===== src/rtl/regfile_mp.sv =====
// regfile_mp: multi-port register file with a per-register busy scoreboard.
//
// Two combinational read ports, two write ports (wr1 wins on a shared
// address) and a busy bit per register. An issue marks its destination busy
// through busy_set_en/busy_set_addr; a write-back on either write port clears
// the busy bit of its address. A set and a clear of the same address in one
// cycle leave the register busy, since the newly issued producer is still
// outstanding. busy_count is a registered population count of the busy
// vector.
//
// Parameters:
//   DATA_W   - register width
//   ADDR_W   - address width, depth = 2**ADDR_W
//   ZERO_REG - 1: register 0 reads 0 and ignores writes and busy_set
//   BYPASS   - 1: same-cycle write data and busy updates appear on reads
//
// Ports:
//   clk, reset            - clock (rising edge), async active-high reset
//   clear                 - synchronous clear of data, busy bits, busy_count
//   rd_addr_a/b           - read addresses
//   rd_data_a/b           - read data (combinational)
//   rd_busy_a/b           - addressed register has a pending producer
//   wr0_*/wr1_*           - write ports (enable, address, data)
//   busy_set_en/addr      - mark a destination as pending
//   busy_count            - number of busy registers (registered)
module regfile_mp #(
    parameter int DATA_W   = 32,
    parameter int ADDR_W   = 5,
    parameter int ZERO_REG = 1,
    parameter int BYPASS   = 1
) (
    input  logic              clk,
    input  logic              reset,
    input  logic              clear,
    input  logic [ADDR_W-1:0] rd_addr_a,
    input  logic [ADDR_W-1:0] rd_addr_b,
    output logic [DATA_W-1:0] rd_data_a,
    output logic [DATA_W-1:0] rd_data_b,
    output logic              rd_busy_a,
    output logic              rd_busy_b,
    input  logic              wr0_en,
    input  logic [ADDR_W-1:0] wr0_addr,
    input  logic [DATA_W-1:0] wr0_data,
    input  logic              wr1_en,
    input  logic [ADDR_W-1:0] wr1_addr,
    input  logic [DATA_W-1:0] wr1_data,
    input  logic              busy_set_en,
    input  logic [ADDR_W-1:0] busy_set_addr,
    output logic [ADDR_W:0]   busy_count
);

    localparam int DEPTH = 2 ** ADDR_W;

    logic [DATA_W-1:0] regs [DEPTH];
    logic [DEPTH-1:0]  busy_q;
    logic [DEPTH-1:0]  busy_upd;   // busy vector after this cycle's set/clears
    logic [DEPTH-1:0]  busy_nxt;   // busy_upd with clear applied
    logic              wr0_v;
    logic              wr1_v;
    logic              set_v;

    function automatic logic [ADDR_W:0] popcount(input logic [DEPTH-1:0] v);
        logic [ADDR_W:0] cnt;
        cnt = '0;
        for (int i = 0; i < DEPTH; i++) begin
            cnt = cnt + (ADDR_W+1)'(v[i]);
        end
        return cnt;
    endfunction

    // Register 0 is never written under ZERO_REG, so it stays at its reset
    // value of 0 and its storage collapses to a constant.
    always_comb begin
        wr0_v = wr0_en;
        wr1_v = wr1_en;
        set_v = busy_set_en;
        if (ZERO_REG != 0) begin
            if (wr0_addr == '0)      wr0_v = 1'b0;
            if (wr1_addr == '0)      wr1_v = 1'b0;
            if (busy_set_addr == '0) set_v = 1'b0;
        end
    end

    // Clears are applied before the set so that set wins on a shared address.
    always_comb begin
        busy_upd = busy_q;
        if (wr0_v) busy_upd[wr0_addr] = 1'b0;
        if (wr1_v) busy_upd[wr1_addr] = 1'b0;
        if (set_v) busy_upd[busy_set_addr] = 1'b1;
        busy_nxt = clear ? '0 : busy_upd;
    end

    always_ff @(posedge clk or posedge reset) begin
        if (reset) begin
            for (int i = 0; i < DEPTH; i++) regs[i] <= '0;
            busy_q     <= '0;
            busy_count <= '0;
        end else if (clear) begin
            for (int i = 0; i < DEPTH; i++) regs[i] <= '0;
            busy_q     <= '0;
            busy_count <= '0;
        end else begin
            // wr1 is assigned last so it wins when both ports hit one address.
            if (wr0_v) regs[wr0_addr] <= wr0_data;
            if (wr1_v) regs[wr1_addr] <= wr1_data;
            busy_q     <= busy_nxt;
            busy_count <= popcount(busy_nxt);
        end
    end

    always_comb begin
        rd_data_a = regs[rd_addr_a];
        rd_busy_a = busy_q[rd_addr_a];
        if (BYPASS != 0) begin
            if (wr1_v && (wr1_addr == rd_addr_a))      rd_data_a = wr1_data;
            else if (wr0_v && (wr0_addr == rd_addr_a)) rd_data_a = wr0_data;
            rd_busy_a = busy_upd[rd_addr_a];
        end
        if ((ZERO_REG != 0) && (rd_addr_a == '0)) begin
            rd_data_a = '0;
            rd_busy_a = 1'b0;
        end
    end

    always_comb begin
        rd_data_b = regs[rd_addr_b];
        rd_busy_b = busy_q[rd_addr_b];
        if (BYPASS != 0) begin
            if (wr1_v && (wr1_addr == rd_addr_b))      rd_data_b = wr1_data;
            else if (wr0_v && (wr0_addr == rd_addr_b)) rd_data_b = wr0_data;
            rd_busy_b = busy_upd[rd_addr_b];
        end
        if ((ZERO_REG != 0) && (rd_addr_b == '0)) begin
            rd_data_b = '0;
            rd_busy_b = 1'b0;
        end
    end

endmodule


===== config.mk =====
export PLATFORM = asap7
export DESIGN_NAME = regfile_mp
export DESIGN_NICKNAME = d
export VERILOG_FILES = /design/src/rtl/regfile_mp.sv
export SDC_FILE = /design/constraint.sdc
export NUM_CORES = 2
export LEC_CHECK = 0
export BUFFER_PORTS_ARGS = -buffer_cell BUFx2_ASAP7_75t_R
export CAP_MARGIN = 30
export CORE_MARGIN = 1
export CORE_UTILIZATION = 55
export CORNER = WC
export CTS_BUF_LIST = BUFx8_ASAP7_75t_R BUFx16f_ASAP7_75t_R
export DETAILED_ROUTE_END_ITERATION = 6
export GPL_TIMING_DRIVEN = 0
export HOLD_SLACK_MARGIN = 5.0
export PLACE_DENSITY = 0.79
export SLEW_MARGIN = 20
export SYNTH_ARGS = -nofsm -noshare
export SYNTH_HDL_FRONTEND = slang
export SYNTH_SLANG_ARGS = --single-unit

===== constraint.sdc =====
# times in ps, capacitances in fF
create_clock -name clk -period 9170 [get_ports clk]
set_input_delay 458.5 -clock clk [delete_from_list [all_inputs] [get_ports clk]]
set_output_delay 458.5 -clock clk [all_outputs]
set_load 0.5 [all_outputs]

==> out/qor.txt <==
Initial Util = 55.2%
Post-synthesis sequential area ratio = 30.1%
Crit Path Max Fanout = 10
Total Routed Length = 65500 um
# IOs = 167
Final period utilization = 19.6%
Post-layout min period = 1800 ps
Total CTS buffers = 69
N_diodes = 0
Number of global-route vias before repair = 107000
Synth Instances = 11500
Drt wl/cell = 4.93 um
CP startpoint kind = input pin
Yosys warning count = 1
PwrDens = 174 nW/um^2
CTS tree = built
Total grt overflow = 0
Tot GR Track Use = 28.5%
Max-slew violations = 0
CP Class = in -> reg
Leakage Power = 17900 nW
Commonest non-fill, non-tap cell in the layout = OA211x2
Placed Cells = 13200
Area Overhead vs Synth = 8.49%
Setup TNS = 0 ps
Outcome = completed
Die Y-Extent = 51.3 um
Layout cell share with drive strength beyond 1 = 45.7%
Worst path arrival time = 1903 ps
Worst EP required = 9273 ps
DR vias = 136000
Post-synthesis instance area = 1340 um^2
Post-CTS Setup Bufs = 0
Final count of hold timing violations = 0
Hold buffers post-CTS = 0
Clk buf depth = 3
Core ar. = 2420 um^2
Drc violations = 0
Max IR drop VDD = 0.185 mV
Worst slack, placed = 7273 ps
CP max stage delay = 139 ps
Chip width = 51.3 um
Synthesis-stage register bit count = 1062
Rel. slew slack = 13.1%
Library cells used by synthesis = 44
Asr flop ratio synth = 100%
Pwr Total = 0.253 mW
Post-detail-place hpwl = 50300 um
Worst min-delay path category = reg -> reg
Placer congestion estimate = 0.862
Final ANT Viol Nets = 0
Total die area = 2630 um^2
Crit end category = flip-flop
RSZ-0062 raised after global routing = no
FMAX = 556 MHz
First-pass GRT wire length = 83900 um
Worst Slack Setup Final = 7370 ps
Drt pass-1 iters = 7
Slowest CP cell = AND4x1
Row Count = 182
Max cap viols = 0
H-tree depth = 3
Port bufs = 140
Syn avg cell area = 0.117 um^2
Clock latency on the worst-skew pair = 141 ps
Post-CTS Resized = 0
Worst Tran Pin Value = 278 ps
Commonest cells after routing, fill and taps aside = OA211x2 (2310), BUFx2 (2257), NAND2x1 (1721)
Setup-failing EPs final = 0
Final Skew = 8.64 ps
Non-filler cells, final = 13300
Largest net degree at the start of global routing = 34
Initial DRC count = 6202
Number of vias per cell = 10.2
CTS Root Cell = BUFx16f
Clk sinks = 1062
Clock-pin slew on the worst setup and hold paths = 21 ps
Top FF cell, synth = DFFASRHQNx1
Net count, final = 12900
## cell type report
class / count / area, um^2
Fill cell: 12900 / 970
Multi-Input combinational cell: 7016 / 716
Sequential cell: 1062 / 403
Buffer: 2247 / 169
Inverter: 1124 / 49.3
Tie cell: 1062 / 46.5
Clock buffer: 77 / 24.0
Timing Repair Buffer: 186 / 23.8
Tap cell: 456 / 13.3
Clock inverter: 46 / 5.92
## synthesized netlist by cell type, types with 2 or more instances
cell | n | share of area, %
OR2x2 | 148 | 0.97
BUFx12f | 8 | 0.16
AO32x1 | 13 | 0.11
AO221x1 | 266 | 2.9
AOI211x1 | 5 | 0.065
FAx1 | 19 | 0.29
AO211x2 | 2 | 0.035
OAI22x1 | 12 | 0.13
DFFASRHQNx1 | 1062 | 30
AO21x1 | 684 | 4.5
AOI21x1 | 10 | 0.087
INVx1 | 1121 | 3.7
BUFx3 | 88 | 0.58
XNOR2x2 | 24 | 0.29
XOR2x2 | 15 | 0.18
OA21x2 | 429 | 3.3
AND3x1 | 234 | 1.5
AOI22x1 | 3 | 0.033
AND5x2 | 2 | 0.044
OA31x2 | 4 | 0.065
AND2x2 | 334 | 2.2
AND5x1 | 14 | 0.12
NOR3x1 | 5 | 0.060
OR4x1 | 64 | 0.49
OR5x1 | 13 | 0.11
NAND2x1 | 1721 | 11
OA211x2 | 2310 | 20
MAJx2 | 6 | 0.059
BUFx4f | 9 | 0.079
BUFx2 | 2117 | 12
OAI21x1 | 16 | 0.14
OA33x2 | 18 | 0.20
INVx2 | 3 | 0.013
AND4x1 | 24 | 0.18
NOR2x1 | 374 | 2.4
OR3x1 | 241 | 1.6
BUFx6f | 25 | 0.27
## through the flow
| stage | util [%] | hold slack (ps) | area [um^2] |
|---|---|---|---|
| after floorplan | - | 83.9 | 1380 |
| after global placement | 58.1 | 87.5 | 1410 |
| after detailed placement | 58.7 | 86.7 | 1420 |
| after CTS | 59.9 | 86.9 | 1450 |
| after global routing | 59.9 | 90.5 | 1450 |
| final | 59.9 | 88.4 | 1450 |
## metal layers
| metal | track usage [%] | routed length, um | up-vias |
|---|---|---|---|
| M1 | - | - | 40000 |
| M2 | 47.2 | 13000 | 67400 |
| M3 | 49.4 | 26300 | 21000 |
| M4 | 24.1 | 15900 | 5922 |
| M5 | 22.4 | 9090 | 1072 |
| M6 | 0.775 | 1010 | 110 |
| M7 | 0.530 | 219 | - |
## state kept, by name (all words and copies together), names as in the netlist
name,cells
busy_count,6
busy_q,32
regs,1024
## where the power goes
part | internal (mW) | switching [mW]
Combinational | 0.0299 | 0.0477
Clock | 0.0456 | 0.0458
Sequential | 0.0632 | 0.00249
Total | 0.139 | 0.0960
## path summary, 6_finish.rpt
check | start | to | slack [ps] | cells past startpoint
worst min-delay path | regs[1012] | regs[1012] | 88 | 1
max in group asynchronous | reset | regs[529] | 8219 | 13
min in group asynchronous | reset | regs[173] | 335 | 2
worst max-delay path | wr0_addr[1] | busy_count[4] | 7370 | 27
worst min register to register | regs[1012] | regs[1012] | 88 | 1
worst max register to register | busy_q[5] | busy_count[4] | 7883 | 23
## kinds of logic (layout without fill, tap and decap cells)
kind of cell	Yosys count	in the layout	share of synthesized area [%]
compound gates	3773	3773	31.7
simple gates	3179	3179	21.0
flops	1062	1062	30.1
fa+ha+maj	25	25	0.349
buf+inv	3371	3680	16.3
xor+xnor	39	39	0.468
other cells	1	1062	0.00327
## worst max-delay path, delay by kind of cell
family                   cells  cell delay, ps
adder cells (fa/ha/maj)      7             489
AND/OR/NAND/NOR              5             311
buffers and inverters        9             309
AO/OA/AOI/OAI                4             223
XOR/XNOR                     2             102
No activity file was read; power rests on OpenSTA's default activity.
